==> config.mk <==
export PLATFORM = ihp-sg13g2
export DESIGN_NAME = ctu_clst_seq
export DESIGN_NICKNAME = d
export VERILOG_FILES = /design/src/rtl/ctu_clst_pkg.sv /design/src/rtl/ctu_clst_timer.sv /design/src/rtl/ctu_clst_seq.sv
export SDC_FILE = /design/constraint.sdc
export NUM_CORES = 1
export LEC_CHECK = 0
export ABC_CLOCK_PERIOD_IN_PS = 1930
export CORE_ASPECT_RATIO = 0.9
export CORE_MARGIN = 24
export CORE_UTILIZATION = 50
export DETAILED_ROUTE_END_ITERATION = 8
export DONT_BUFFER_PORTS = 1
export GPL_TIMING_DRIVEN = 0
export HOLD_SLACK_MARGIN = 0.1
export PLACE_DENSITY_LB_ADDON = 0.05
export SLEW_MARGIN = 40
export SYNTH_ARGS = -nofsm -noshare
export SYNTH_HDL_FRONTEND = slang
export SYNTH_SLANG_ARGS = --single-unit
==> constraint.sdc <==
create_clock -name gclk -period 1.93 [get_ports gclk]
set_input_delay 0.0965 -clock gclk [delete_from_list [all_inputs] [get_ports gclk]]
set_output_delay 0.0965 -clock gclk [all_outputs]
set_load 0.05 [all_outputs]
==> src/rtl/ctu_clst_pkg.sv <==
// Shared state encoding and helpers for the CTU cluster clock/reset sequencer.
package ctu_clst_pkg;

    localparam int SEQ_STATE_W = 3;

    typedef enum logic [SEQ_STATE_W-1:0] {
        S_OFF      = 3'd0,
        S_RAMP_UP  = 3'd1,
        S_RST_HOLD = 3'd2,
        S_RUN      = 3'd3,
        S_DBG      = 3'd4,
        S_RAMP_DN  = 3'd5
    } seq_state_e;

    function automatic int max3(input int a, input int b, input int c);
        int m;
        m = (a > b) ? a : b;
        return (m > c) ? m : c;
    endfunction

endpackage

==> src/rtl/ctu_clst_timer.sv <==
// Loadable down-counter shared by every timed state of the sequencer; done while it rests at zero.
module ctu_clst_timer
    import ctu_clst_pkg::*;
#(
    parameter int CNT_W = 8
) (
    input  logic             clk,
    input  logic             rst,
    input  logic             load,
    input  logic [CNT_W-1:0] value,
    output logic             done
);

    logic [CNT_W-1:0] cnt_q, cnt_d;

    always_comb begin
        cnt_d = cnt_q;
        if (load) begin
            cnt_d = value;
        end else if (cnt_q != '0) begin
            cnt_d = cnt_q - CNT_W'(1);
        end
    end

    always_ff @(posedge clk or posedge rst) begin
        if (rst) begin
            cnt_q <= '0;
        end else begin
            cnt_q <= cnt_d;
        end
    end

    assign done = (cnt_q == '0);

endmodule

==> src/rtl/ctu_clst_seq.sv <==
// Cluster clock/reset sequencer: staggered cken ramp, global reset hold, debug-init pulses.
// Optional feature macro: CTU_CLST_SEQ_DBGINIT_EN (DBG state with its own gdbginit_l pulse).
module ctu_clst_seq
    import ctu_clst_pkg::*;
#(
    parameter int NUM_CLST = 8,
    parameter int STAGGER  = 4,
    parameter int RST_HOLD = 16,
    parameter int DBG_HOLD = 8,
    parameter int CNT_W    = 8
) (
    input  logic                   gclk,
    input  logic                   arst,
    input  logic                   start,
    input  logic [NUM_CLST-1:0]    cken_mask,
    input  logic                   stop_req,
    output logic                   stop_ack,
    input  logic                   dbg_req,
    output logic                   dbg_ack,
    output logic [NUM_CLST-1:0]    cluster_cken,
    output logic                   grst_l,
    output logic                   gdbginit_l,
    output logic [SEQ_STATE_W-1:0] seq_state,
    output logic                   busy
);

    localparam int TMAX  = max3(STAGGER, RST_HOLD, DBG_HOLD);
    localparam int IDX_W = $clog2(NUM_CLST + 1);

    localparam logic [CNT_W-1:0] STAG_M1 = CNT_W'(STAGGER - 1);
    localparam logic [CNT_W-1:0] RST_M1  = CNT_W'(RST_HOLD - 1);
    localparam logic [IDX_W-1:0] IDX_TOP = IDX_W'(NUM_CLST - 1);
    localparam logic [IDX_W-1:0] IDX_END = IDX_W'(NUM_CLST);

    if (STAGGER < 1 || RST_HOLD < 1 || DBG_HOLD < 1) begin : g_bad_hold
        $error("ctu_clst_seq: STAGGER, RST_HOLD and DBG_HOLD must be >= 1");
    end
    if (CNT_W < 31) begin : g_cnt_chk
        if ((1 << CNT_W) <= TMAX) begin : g_bad_cnt_w
            $error("ctu_clst_seq: CNT_W too narrow for the longest hold time");
        end
    end

    seq_state_e          state_q, state_d;
    logic [IDX_W-1:0]    idx_q, idx_d;
    logic [NUM_CLST-1:0] mask_q, mask_d;
    logic [NUM_CLST-1:0] cken_q, cken_d;
    logic                grst_l_q, grst_l_d;
    logic                gdbg_l_q, gdbg_l_d;
    logic                stop_pend_q, stop_pend_d;
    logic                stop_ack_q, stop_ack_d;
    logic                dbg_ack_q, dbg_ack_d;
    logic                start_q;
    logic                tmr_load;
    logic [CNT_W-1:0]    tmr_val;
    logic                tmr_done;
`ifndef CTU_CLST_SEQ_DBGINIT_EN
    logic                dbg_req_q;
`endif

    ctu_clst_timer #(.CNT_W(CNT_W)) u_timer (
        .clk   (gclk),
        .rst   (arst),
        .load  (tmr_load),
        .value (tmr_val),
        .done  (tmr_done)
    );

    always_comb begin
        state_d     = state_q;
        idx_d       = idx_q;
        mask_d      = mask_q;
        cken_d      = cken_q;
        grst_l_d    = grst_l_q;
        gdbg_l_d    = gdbg_l_q;
        stop_pend_d = stop_pend_q;
        stop_ack_d  = 1'b0;
        dbg_ack_d   = 1'b0;
        tmr_load    = 1'b0;
        tmr_val     = '0;

        case (state_q)
            S_OFF: begin
                if (start && !start_q) begin
                    state_d     = S_RAMP_UP;
                    idx_d       = '0;
                    mask_d      = cken_mask;
                    stop_pend_d = 1'b0;
                    tmr_load    = 1'b1;
                end
            end
            S_RAMP_UP: begin
                if (stop_req) stop_pend_d = 1'b1;
                if (tmr_done) begin
                    if (idx_q == IDX_END) begin
                        state_d  = S_RST_HOLD;
                        tmr_load = 1'b1;
                        tmr_val  = RST_M1;
                    end else begin
                        // Masked slots still burn their STAGGER cycles so timing is mask-independent.
                        for (int i = 0; i < NUM_CLST; i++) begin
                            if (idx_q == IDX_W'(i)) cken_d[i] = cken_q[i] | mask_q[i];
                        end
                        idx_d    = idx_q + IDX_W'(1);
                        tmr_load = 1'b1;
                        tmr_val  = STAG_M1;
                    end
                end
            end
            S_RST_HOLD: begin
                if (stop_req) stop_pend_d = 1'b1;
                if (tmr_done) begin
                    grst_l_d = 1'b1;
                    gdbg_l_d = 1'b1;
                    state_d  = S_RUN;
                end
            end
            S_RUN: begin
                if (stop_req || stop_pend_q) begin
                    state_d     = S_RAMP_DN;
                    grst_l_d    = 1'b0;
                    stop_pend_d = 1'b0;
                    idx_d       = IDX_TOP;
                    tmr_load    = 1'b1;
                end
`ifdef CTU_CLST_SEQ_DBGINIT_EN
                else if (dbg_req) begin
                    state_d  = S_DBG;
                    gdbg_l_d = 1'b0;
                    tmr_load = 1'b1;
                    tmr_val  = CNT_W'(DBG_HOLD - 1);
                end
`endif
            end
`ifdef CTU_CLST_SEQ_DBGINIT_EN
            S_DBG: begin
                if (stop_req) stop_pend_d = 1'b1;
                // First expiry releases gdbginit_l, the extra cycle after it carries the ack.
                if (tmr_done) begin
                    if (!gdbg_l_q) begin
                        gdbg_l_d = 1'b1;
                        tmr_load = 1'b1;
                    end else begin
                        dbg_ack_d = 1'b1;
                        state_d   = S_RUN;
                    end
                end
            end
`endif
            S_RAMP_DN: begin
                if (tmr_done) begin
                    if (idx_q == IDX_END) begin
                        state_d    = S_OFF;
                        stop_ack_d = 1'b1;
                        gdbg_l_d   = 1'b0;
`ifdef CTU_CLST_SEQ_DBGINIT_EN
                        dbg_ack_d  = dbg_req;
`endif
                    end else begin
                        for (int i = 0; i < NUM_CLST; i++) begin
                            if (idx_q == IDX_W'(i)) cken_d[i] = 1'b0;
                        end
                        tmr_load = 1'b1;
                        if (idx_q == '0) begin
                            idx_d = IDX_END;
                        end else begin
                            idx_d   = idx_q - IDX_W'(1);
                            tmr_val = STAG_M1;
                        end
                    end
                end
            end
            default: state_d = S_OFF;
        endcase

`ifndef CTU_CLST_SEQ_DBGINIT_EN
        gdbg_l_d  = grst_l_d;
        dbg_ack_d = dbg_req & ~dbg_req_q;
`endif
    end

    always_ff @(posedge gclk or posedge arst) begin
        if (arst) begin
            state_q     <= S_OFF;
            idx_q       <= '0;
            mask_q      <= '0;
            cken_q      <= '0;
            grst_l_q    <= 1'b0;
            gdbg_l_q    <= 1'b0;
            stop_pend_q <= 1'b0;
            stop_ack_q  <= 1'b0;
            dbg_ack_q   <= 1'b0;
            start_q     <= 1'b1;
`ifndef CTU_CLST_SEQ_DBGINIT_EN
            dbg_req_q   <= 1'b0;
`endif
        end else begin
            state_q     <= state_d;
            idx_q       <= idx_d;
            mask_q      <= mask_d;
            cken_q      <= cken_d;
            grst_l_q    <= grst_l_d;
            gdbg_l_q    <= gdbg_l_d;
            stop_pend_q <= stop_pend_d;
            stop_ack_q  <= stop_ack_d;
            dbg_ack_q   <= dbg_ack_d;
            start_q     <= start;
`ifndef CTU_CLST_SEQ_DBGINIT_EN
            dbg_req_q   <= dbg_req;
`endif
        end
    end

    assign cluster_cken = cken_q;
    assign grst_l       = grst_l_q;
    assign gdbginit_l   = gdbg_l_q;
    assign stop_ack     = stop_ack_q;
    assign dbg_ack      = dbg_ack_q;
    assign seq_state    = state_q;
    assign busy         = (state_q != S_OFF);

endmodule
Yosys cells after proc, flatten, opt, wreduce, memory -nomap -nowiden
Cells that the tools add are included.
{ "classes": {"addsub": 3, "multipliers": 0, "div": 0, "order_cmp": 0, "n_eq_ne": 38, "n_shift": 0, "muxes": 60, "n_bitwise": 10, "n_reduce_logical": 27} }
{ "ops": {"columns": ["cell", "n"], "rows": [
  ["$reduce_and A7 Y1", 10],
  ["$ne A2 B2 Y1 const B", 25],
  ["$mux W8", 6],
  ["$mux W4", 9],
  ["$mux W1", 28],
  ["$mux W3", 7],
  ["$eq A4 B3 Y1 const B", 4],
  ["$pmux W4 S4", 1],
  ["$pmux W8 S2", 1],
  ["$pmux W3 S5", 1],
  ["$eq A4 B2 Y1 const B", 2],
  ["$logic_not A8 Y1", 1],
  ["$or A1 B1 Y1", 8],
  ["$pmux W4 S2", 1],
  ["$reduce_bool A8 Y1", 1],
  ["$sub A8 B1 Y8 const B", 1],
  ["$eq A3 B2 Y1 const B", 2],
  ["$mux W2", 3],
  ["$reduce_bool A2 Y1", 3],
  ["$reduce_bool A3 Y1", 2],
  ["$add A4 B1 Y4 const B", 1],
  ["$eq A4 B1 Y1 const B", 1],
  ["$eq A4 B4 Y1 const B", 1],
  ["$logic_not A4 Y1", 1],
  ["18 further kinds", 18]
]} }
{ "totals": {"ff_bits": 37, "latch_bits": 0, "mem_bits_rw": 0, "romBits": 0, "input_bits": 13, "out_inout_bits": 16, "wordCells": 156, "memories": 0} }

Logic depth before layout (Yosys ltp)
Gate-level depths: netlist (run 1).
{ "logic_depth": {"ltp_word": 6, "depth_mapped": 7, "ltp_nobuf": 5} }

By module
From an unflattened synthesis (run 1), not the netlist that was laid out.
{ "hier_totals": {"cells_unflattened": 210, "area_unflattened_um2": 3574.1} }
{ "by_module_without_submodules": {"columns": ["mod", "instances", "cells_per_inst", "area_per_inst_um2", "seq_area_each_um2"], "rows": [
  ["ctu_clst_seq", 1, 155, 2710.5, 1420.7],
  ["ctu_clst_timer", 1, 55, 863.6, 391.9]
]} }

Least setup slack after synthesis (run 1)
OpenSTA, ideal clock, no wires.
{ "synth_path": {"path_kind": "reg-to-reg", "start": "reg state_q[1], in the netlist seq_state[1]", "end": "reg stop_pend_q", "setup_time_ns": 0.124, "arrival_ns": 1.090, "required_time_ns": 1.806, "slack_ns": 0.716, "path_stages_with_launch": 7, "n_path_buf": 1, "period_less_slack_ns": 1.214, "path_cell_list": "dfrbpq_1 > buf_8 > nor2_1 > nand2_1 > or2_1 > a22oi_1 > a21oi_1"} }
{ "synth_via": {"elab_chain_cells": 4, "word_cells_on_any_way": 11, "cone_classes": "eq/ne: 6; mux: 1; reduce/logical: 4"} }
{ "synth_lines": {"columns": ["item", "line", "text"], "rows": [
  ["start, declared", "ctu_clst_seq.sv:44", "seq_state_e state_q, state_d;"],
  ["start signal, assigned", "ctu_clst_seq.sv:198", "state_q <= state_d;"],
  ["$eq A3 B1 Y1 or $eq A3 B2 Y1 (tied branches)", "ctu_clst_seq.sv:82", "case (state_q)"],
  ["$reduce_or A2 Y1 (no source line)", null, null],
  ["$ne A2 B1 Y1 (no source line) or $reduce_bool A3 Y1 (tied branches)", null, null],
  ["$reduce_and A4 Y1 (no source line)", null, null],
  ["end signal, assigned", "ctu_clst_seq.sv:204", "stop_pend_q <= stop_pend_d;"],
  ["end, declared", "ctu_clst_seq.sv:50", "logic stop_pend_q, stop_pend_d;"]
]} }
Several ways; a longest one is shown, not always the timed one.
A chain may end at the register's enable or synchronous reset.

Final worst setup path (run 1)
{ "layout_path": {"start": "reg state_q[0], in the netlist seq_state[0]", "end": "reg u_timer.cnt_q[0]"} }
{ "layout_via": {"elab_chain_cells": 3, "word_cells_on_any_way": 8, "cone_classes": "eq/ne: 3; mux: 3; reduce/logical: 2"} }
{ "layout_lines": {"columns": ["item", "line", "text"], "rows": [
  ["$eq A3 B3 Y1 (tied with other cells)", "ctu_clst_seq.sv:82", null],
  ["$pmux W1 S4 or $pmux W4 S2 (tied branches)", "ctu_clst_seq.sv:82", null],
  ["$mux W8 or $reduce_bool A2 Y1 (tied branches)", null, null],
  ["end signal, assigned", "ctu_clst_timer.sv:29", "cnt_q <= cnt_d;"],
  ["end, declared", "ctu_clst_timer.sv:14", "logic [CNT_W-1:0] cnt_q, cnt_d;"]
]} }
Several ways; a longest one is shown, not always the timed one.

==> results by stage, run 1 <==
Pwr:
- The power density over the cells is 519 nW/um2.
- The share of total power dissipated in sequential elements is 0.620.
- Of the total power, combinational logic draws 0.206.
- The analysis attributes to cell leakage a power of 188 nW.
- VDD sags by at most 3.86 mV.
- The design internal power is 0.00157 W.
- The share of total power consumed by net switching is 0.231.
- For this design the total switching power over the nets is 0.000471 W.
- The share of total power dissipated in the clock network is 0.174.

Timing:
- The hold violation count in the final report came to 0.
- Summed over all failing endpoints, the final setup total negative slack is 0 ns.
- In this run the tightest slew margin relative to its limit is 0.867.
- The clock skew is 0.00974 ns.
- The clock period minus final worst setup slack is 1.67 ns.
- Setup violations remaining at the end of the flow were counted as 0.
- Across all setup checks in the final design, the least slack found is 0.261 ns.
- Setup repair after global routing left no endpoint under its margin.
- The number of max-fanout violations in the final report is 0.
- Timing would allow up to 599 MHz.
- For the pin with the worst max-slew slack, the measured transition is 0.334 ns.
- Dividing the final minimum period by the clock period gives 0.865.
- The number of max-slew violations in the final report is 0.

Clock network:
- The TritonCTS clock tree is done.
- In this run the number of H-tree levels came out at 3.
- The library cell used as clock root buffer is sg13g2_buf_4.
- The count of cells resized by post-cts repair is 0.
- The total CTS buffers is 9.
- Clock tree synthesis found a total of 37 sinks.
- The later pin in the worst-skew pair is clocked with a latency of 0.23 ns.
- Once the clock tree was built, the setup fixing pass inserted 0 buffers.
- After clock tree synthesis, the flow added hold-fix buffers numbering 11.
- The register clock-pin slew on the reported worst setup and hold paths is 0.05 ns.
- The clock passes through at most 2 buffers.

Critical path:
- The startpoint of the worst-slack reg-to-reg timing path is seq_state[0].
- Of all nets on the critical path, the largest fanout is 8.
- The required arrival time at the worst endpoint is 2.02 ns.
- The type of origin of the critical path is a flop.
- The worst setup path is captured at a flop.
- At the worst endpoint, the arrival time is 1.76 ns.
- The critical path starts at seq_state[0].
- The worst register-to-register path has a depth of 9.
- The critical path is of the flop to flop type.

Synth:
- In the synthesized netlist the dominant register cell turns out to be sg13g2_dfrbpq_1.
- The mapped netlist covers 3500 um2.
- In the synthesized netlist, the number of instances is 201.
- Ranked by instance count, the synthesized netlist is headed by 37 x sg13g2_dfrbpq_1, 15 x sg13g2_inv_1, 14 x sg13g2_nand3_1, 14 x sg13g2_nor2_1, 14 x sg13g2_o21ai_1.
- Of the post-synthesis cell area, the dominant cell type holds 0.518.
- For this run, the register share of the synthesized area comes to 0.518.
- The number of flip-flops and latches in the synthesized netlist is 37.
- The number of different library cells used by synthesis comes to 31.
- The net count after synthesis is 214.
- The top cell type by total area after synthesis is sg13g2_dfrbpq_1.
- The library cell with the highest instance count after synthesis is sg13g2_dfrbpq_1.
- Averaged over all synthesized cells, the footprint is 17.4 um2.
- Ranked by total cell area, the synthesized netlist is headed by sg13g2_dfrbpq_1 52%, sg13g2_mux2_1 4.1%, sg13g2_a22oi_1 3.7%.
- For this run, the number of Yosys warnings is 1.

Floorplanning:
- The number of well taps is 0.
- The x dimension of the die is 136 um.
- The chip height is 127 um.
- The die covers 17300 um2.
- The number of placed I/O pins is 29.
- The initial utilization of the core area, before any placement, comes to 0.527.
- In this run the core area contains 20 standard-cell rows.
- In this run the standard cell core region covers 6640 um2.

Routing:
- The per-cell routed wire length is 26.7 um.
- Once detail routing completed, the nets flagged for antenna violations numbered 0.
- The total length of routed Metal3 wires is 2910 um.
- The via density per instance is 6.48.
- Summed over all nets, wire length on Metal4 after detailed routing comes to 155 um.
- For this run, the detailed router's first-pass iteration total came to 4.
- The routed layout has 1548 vias.
- Summed over all layers, the routed wires come to 6380 um.
- The Metal2 wire length is 3320 um.
- The number of DRC markers after the initial detailed-route iteration is 115.
- The post-route DRC violation count is 0.

Global routing:
- The global-route wire length before repair is 10200 um.
- The number of antenna violations at the first check in global routing is 0.
- The overall fraction of global-route tracks in use is 0.0544.
- The number of global-route vias before repair is 1604.
- The remaining global-route overflow is 0.
- Entering global routing, the biggest net connects 9 pins.

Final layout:
- Compared with the post-synthesis result, the final layout area differs by 12.4%.
- At the end of the flow, the number of nets in the layout was 251.
- Excluding fillers, the count of instances in the completed layout stands at 239.
- The diode insertion count for antenna repair is 0.
- The share of post-route cells with drive strength above 1 is 0.105.

Worst hold path:
- The worst hold path belongs to the class input port to flop.
- The startpoint identified for the worst hold timing path is stop_req.
- The worst hold path passes through 3 cells.

Placed design:
- The placed wire-length estimate after detailed placement is 4860 um.
- At the end of routability-driven placement, the weighted congestion stood at 0.469.
- The count of input and output buffers is 0.
- The worst setup slack after placement is 0.266 ns.
- The instance count after placement with tap cells included is 216.

Status:
- The flow ran to the end, and the final reports show no timing, DRC or antenna violations.

Job:
- The max-capacitance violation count is 0.
stage by stage:
step	power, W	cell area [um2]	utilization	hold slack (ns)
2_1_floorplan	0.00158	3500	-	0.129
3_3_place_gp	0.00165	3500	0.527	0.129
3_5_place_dp	0.00168	3610	0.543	0.129
4_1_cts	0.00205	3930	0.592	0.115
5_1_grt	0.00215	3930	0.592	0.141
6_report	0.00204	3930	0.592	0.135
cell families (layout without fill, tap and decap cells):
| logic type | after synthesis | in the layout | share of synthesized area |
|---|---|---|---|
| compound gates | 43 | 43 | 0.123 |
| xor+xnor | 3 | 3 | 0.0124 |
| buf+inv | 24 | 62 | 0.0700 |
| flops | 37 | 37 | 0.518 |
| mux | 8 | 8 | 0.0415 |
| simple gates | 86 | 86 | 0.235 |
routing by layer:
| metal | share of wire | track usage |
|---|---|---|
| Metal2 | 0.52 | 0.132 |
| Metal3 | 0.46 | 0.0886 |
| Metal4 | 0.024 | 0.00134 |
| Metal5 | 0 | 0 |
layout by cell type, fill, tap and decap left out, drive strengths merged:
cell | synthesis | routed
nor4 | 7 | 7
dfrbpq | 37 | 37
nand3 | 14 | 14
dlygate4sd3 | 0 | 11
and3 | 1 | 1
o21ai | 14 | 14
a21o | 2 | 2
xor2 | 2 | 2
a21oi | 14 | 14
nor2 | 14 | 14
xnor2 | 1 | 1
or4 | 2 | 2
nand2 | 12 | 12
and2 | 7 | 7
mux2 | 8 | 8
a22oi | 12 | 12
a221oi | 1 | 1
nor2b | 8 | 8
inv | 15 | 18
nor3 | 7 | 7
nand3b | 2 | 2
nand2b | 7 | 7
buf | 9 | 33
or2 | 5 | 5
cell type report:
cell class / instances / area [um2]
Inverter: 15 / 81.6
Clock inverter: 3 / 16.3
Buffer: 9 / 163
Multi-Input combinational cell: 140 / 1440
Sequential cell: 37 / 1810
Clock buffer: 9 / 131
Fill cell: 365 / 2710
Timing Repair Buffer: 26 / 288
flip-flops by register name, indices dropped and copies added (netlist names):
name	flops
cluster_cken	8
dbg_ack	1
dbg_req_q	1
gdbginit_l	1
idx_q	4
mask_q	8
seq_state	3
start_q	1
stop_ack	1
stop_pend_q	1
u_timer.cnt_q	8
worst paths after layout:
path | end | slack (ns)
min in group asynchronous | idx_q[1] | 0.18
min reg2reg | dbg_ack | 0.23
max | u_timer.cnt_q[0] | 0.26
min | seq_state[1] | 0.13
max in group asynchronous | cluster_cken[3] | 1.18
max reg2reg | u_timer.cnt_q[0] | 0.26
power groups by stage:
stage,combinational (W),clock (W),sequential (W)
finish,0.000421,0.000355,0.00127
global route,0.000465,0.000404,0.00128
global placement,0.000379,0,0.00128
CTS,0.000418,0.000365,0.00127
floorplan,0.000323,0,0.00126
detailed placement,0.000402,0,0.00128
worst max-delay path, cell delays in order, from the launching register on:
cell and delay [ns]:
sg13g2_dfrbpq_1 0.33, sg13g2_buf_4 0.17, sg13g2_buf_1 0.15, sg13g2_or2_1 0.14, sg13g2_nor3_1 0.06, sg13g2_buf_2 0.11
sg13g2_buf_1 0.20, sg13g2_nor2_1 0.12, sg13g2_nand2_1 0.13, sg13g2_o21ai_1 0.12
No activity file was read; power rests on OpenSTA's default activity.
==> inputs of run 2 (changes only) <==
Settings changed: ABC_CLOCK_PERIOD_IN_PS 1930 to 1900, CORE_ASPECT_RATIO 0.9 to unset, CTS_BUF_LIST set to sg13g2_buf_8.
Clock period 1.93 ns to 1.9 ns, I/O delays scaled along.
==> results by stage, run 2 (synthesis gave the netlist of run 1 again) <==
Status:
- The run finished with clean final reports.

Critical path:
- The slack of the worst reg-to-reg path is 0.21 ns.
- The cell seen most often among critical-path stages is sg13g2_buf_1.
- The number of cells on the worst reg-to-reg path is 9.
- Together, buffers and inverters on the worst path number 4.
- The worst setup path is launched from a flop.
- Of all nets on the critical path, the largest fanout is 8.
- On the worst path, the slowest cell contributes a delay of 0.32 ns.
- The kind of cell with the highest combined delay on the critical path is buffers and inverters.
- Walking the worst path, the cells encountered are buf_4 > buf_1 > or2_1 > nor3_1 > buf_2 > buf_1 > nor2_1 > nand2_1 > o21ai_1.
- The terminus of the critical flop-to-flop path is u_timer.cnt_q[1].
- The required arrival time at the worst endpoint is 1.93 ns.
- The startpoint of the worst-slack reg-to-reg timing path is seq_state[0].
- The critical setup path kind is flop to flop.
- The standard cell with the maximum stage delay on the critical path is sg13g2_dfrbpq_1.
- The endpoint type of the worst setup path is a flop.
- For the worst setup path, the data arrival time is 1.73 ns.

Timing:
- At the pin with the least slew margin, the transition time is 0.341 ns.
- The hold violation count in the final report is 0.
- The final sum of negative setup slack is 0 ns.
- The number of max-fanout violations in the final report is 0.
- The number of max-slew violations in the final report is 0.
- Measured against its own limit, the worst slew margin works out to 0.864.
- Setup repair after global routing left no endpoint under its margin.
- Of the available clock period, the critical path in the final layout requires 0.891.
- Setup violations remaining at the end of the flow were counted as 0.
- Subtracting the final worst setup slack from the clock period gives 1.69 ns.
- For the final database, setup skew stands at 0.00229 ns.
- The maximum clock rate is 591 MHz.

Global routing:
- The first global-routing pass estimated 10200 um of wire.
- The busiest layer in global routing is Metal2.
- For this run, global-route usage on Metal4 was measured as 0.
- The total overflow left after global routing is 0.
- For this run, global-route usage on Metal3 was measured as 0.0787.
- The number of antenna violations at the first check in global routing was 0.
- The number of global-route vias before repair came to 1592.
- The overall fraction of global-route tracks in use is 0.0522.
- For this run, global-route usage on Metal2 was measured as 0.137.
- The maximum number of pins on one net before global-route repair is 9.

Floorplanning:
- The number of placed I/O pins is 29.
- In this run the vertical extent of the chip is 132 um.
- The area enclosed by the die boundary is 17300 um2.
- The x dimension of the die is 132 um.
- The core area is 6630 um2.
- The initial standard-cell utilization of the core is 0.528.
- Across the placement rows, the number of tap cells is 0.
- The floorplan row count is 21.

Routing:
- After detailed routing, the number of vias per cell comes to 6.49.
- The per-cell routed wire length is 26.5 um.
- The number of iterations in the first detailed-routing pass is 4.
- The number of DRC markers after the initial detailed-route iteration is 86.
- In this run the remaining antenna-violating nets after routing total 0.
- For this run, design rule violations remaining after detail routing come to 0.
- The routed layout has 1544 vias.
- The post-detailed-routing wire length is 6300 um.

Placed design:
- Once placement finished, the instance area stood at 3610 um2.
- The final weighted congestion of routability-driven global placement is 0.477.
- The count of input and output buffers is 0.
- After legalization and detailed placement, the total HPWL measured 4840 um.

Final layout:
- The finished cells cover 4000 um2.
- The diode insertion count for antenna repair is 0.
- The top cell types in the final layout, fill and taps aside, are 37 x sg13g2_dfrbpq_1, 18 x sg13g2_inv_1, 16 x sg13g2_buf_1.
- The share of post-route cells with drive strength above 1 is 0.105.
- The filler cell count is 344.
- At the end of the flow, the number of nets in the layout was 250.
- The sequential cell area is 1810 um2.
- The library cell used most frequently in the layout, excluding fill and tap cells, is sg13g2_dfrbpq_1.
- Relative to the synthesized area, the layout overhead comes to 14.3%.
- The multi-input combinational cells in the finished layout cover a total of 1440 um2.

Pwr:
- The internal portion of the total power is 0.00177 W.
- The total power of the final layout is 0.00227 W.
- The analysis attributes to cell leakage a power of 190 nW.
- The reported net switching power is 0.000497 W.
- The part of the power in the clock network is 0.244.
- Of the total power, the share spent switching nets is 0.219.
- The peak supply drop is 5.12 mV.
- The power density over the cells is 567 nW/um2.
- Of the total power, combinational logic draws 0.187.
- The share of total power dissipated in sequential elements is 0.569.

Clock network:
- The total CTS buffers is 9.
- CTS saw 37 sinks.
- Hold repair after CTS inserted 10 buffers.
- No sink is reached through more buffers than the 2 on the longest clock path.
- The library cell used as clock root buffer is sg13g2_buf_8.
- The H-tree level count is 3.
- The register clock-pin slew on the reported worst setup and hold paths is 0.03 ns.
- The count of cells resized by post-cts repair is 0.
- The TritonCTS clock tree is done.
- The insertion delay of the later-clocked pin in the worst-skew pair is 0.17 ns.
- Post-CTS timing repair inserted 0 buffers for setup.

Job:
- The max-capacitance violation count is 0.

Worst hold path:
- The class of the most critical hold timing path is input port to flop.
- The launch instance of the worst min-delay path is stop_req.
- The number of instances on the worst hold path is 3.
- The path with the worst hold slack has its endpoint at stop_pend_q.
run 2: changes by cell type in the layout (fill, tap and decap cells not counted), sizes merged:
cell,previous run,this run
dlygate4sd3,11,10
run 2: worst register-to-register path, stage by stage (launching register included):
cell	delay (ns)
sg13g2_dfrbpq_1	0.32
sg13g2_buf_4	0.17
sg13g2_buf_1	0.16
sg13g2_or2_1	0.15
sg13g2_nor3_1	0.06
sg13g2_buf_2	0.10
sg13g2_buf_1	0.19
sg13g2_nor2_1	0.12
sg13g2_nand2_1	0.15
sg13g2_o21ai_1	0.13
run 2: per-stage QoR:
stage / hold slack [ns] / setup slack (ns) / util / std cells
2_1_floorplan: 0.127 / 0.686 / - / 201
3_3_place_gp: 0.128 / 0.567 / 0.528 / 201
3_5_place_dp: 0.128 / 0.225 / 0.544 / 216
4_1_cts: 0.113 / 0.197 / 0.603 / 238
5_1_grt: 0.141 / 0.0842 / 0.603 / 238
6_report: 0.126 / 0.208 / 0.603 / 238
run 2: layout make-up:
class | count | area share
inverters | 15 | 0.0204
repair buffers | 25 | 0.0681
clock buffers | 9 | 0.0531
clock inverters | 3 | 0.00408
flip-flops and latches | 37 | 0.453
multi-input cells | 140 | 0.360
plain buffers | 9 | 0.0408
run 2: how the worst max path moves through the flow:
| stage | slack (ns) | depth (start not counted) | to | from |
|---|---|---|---|---|
| CTS | 0.20 | 9 | u_timer.cnt_q[2] | seq_state[0] |
| finish | 0.21 | 9 | u_timer.cnt_q[1] | seq_state[0] |
| global route | 0.08 | 9 | u_timer.cnt_q[2] | seq_state[0] |
| floorplan | 0.69 | 6 | stop_pend_q | seq_state[1] |
| detailed placement | 0.23 | 9 | u_timer.cnt_q[2] | seq_state[0] |
| global placement | 0.57 | 7 | u_timer.cnt_q[3] | seq_state[0] |
run 2: power by group through the flow:
stage          sequential, W  combinational (W)  clock (W)
3_3_place_gp         0.00130           0.000385          0
2_1_floorplan        0.00128           0.000328          0
4_1_cts              0.00129           0.000423   0.000563
5_1_grt              0.00130           0.000464   0.000595
6_report             0.00129           0.000423   0.000553
3_5_place_dp         0.00130           0.000407          0
run 2: per-layer routing:
layer | part of all wire | routed length (um)
Metal2 | 0.55 | 3440
Metal3 | 0.43 | 2740
Metal4 | 0.020 | 123
Metal5 | 0 | 0
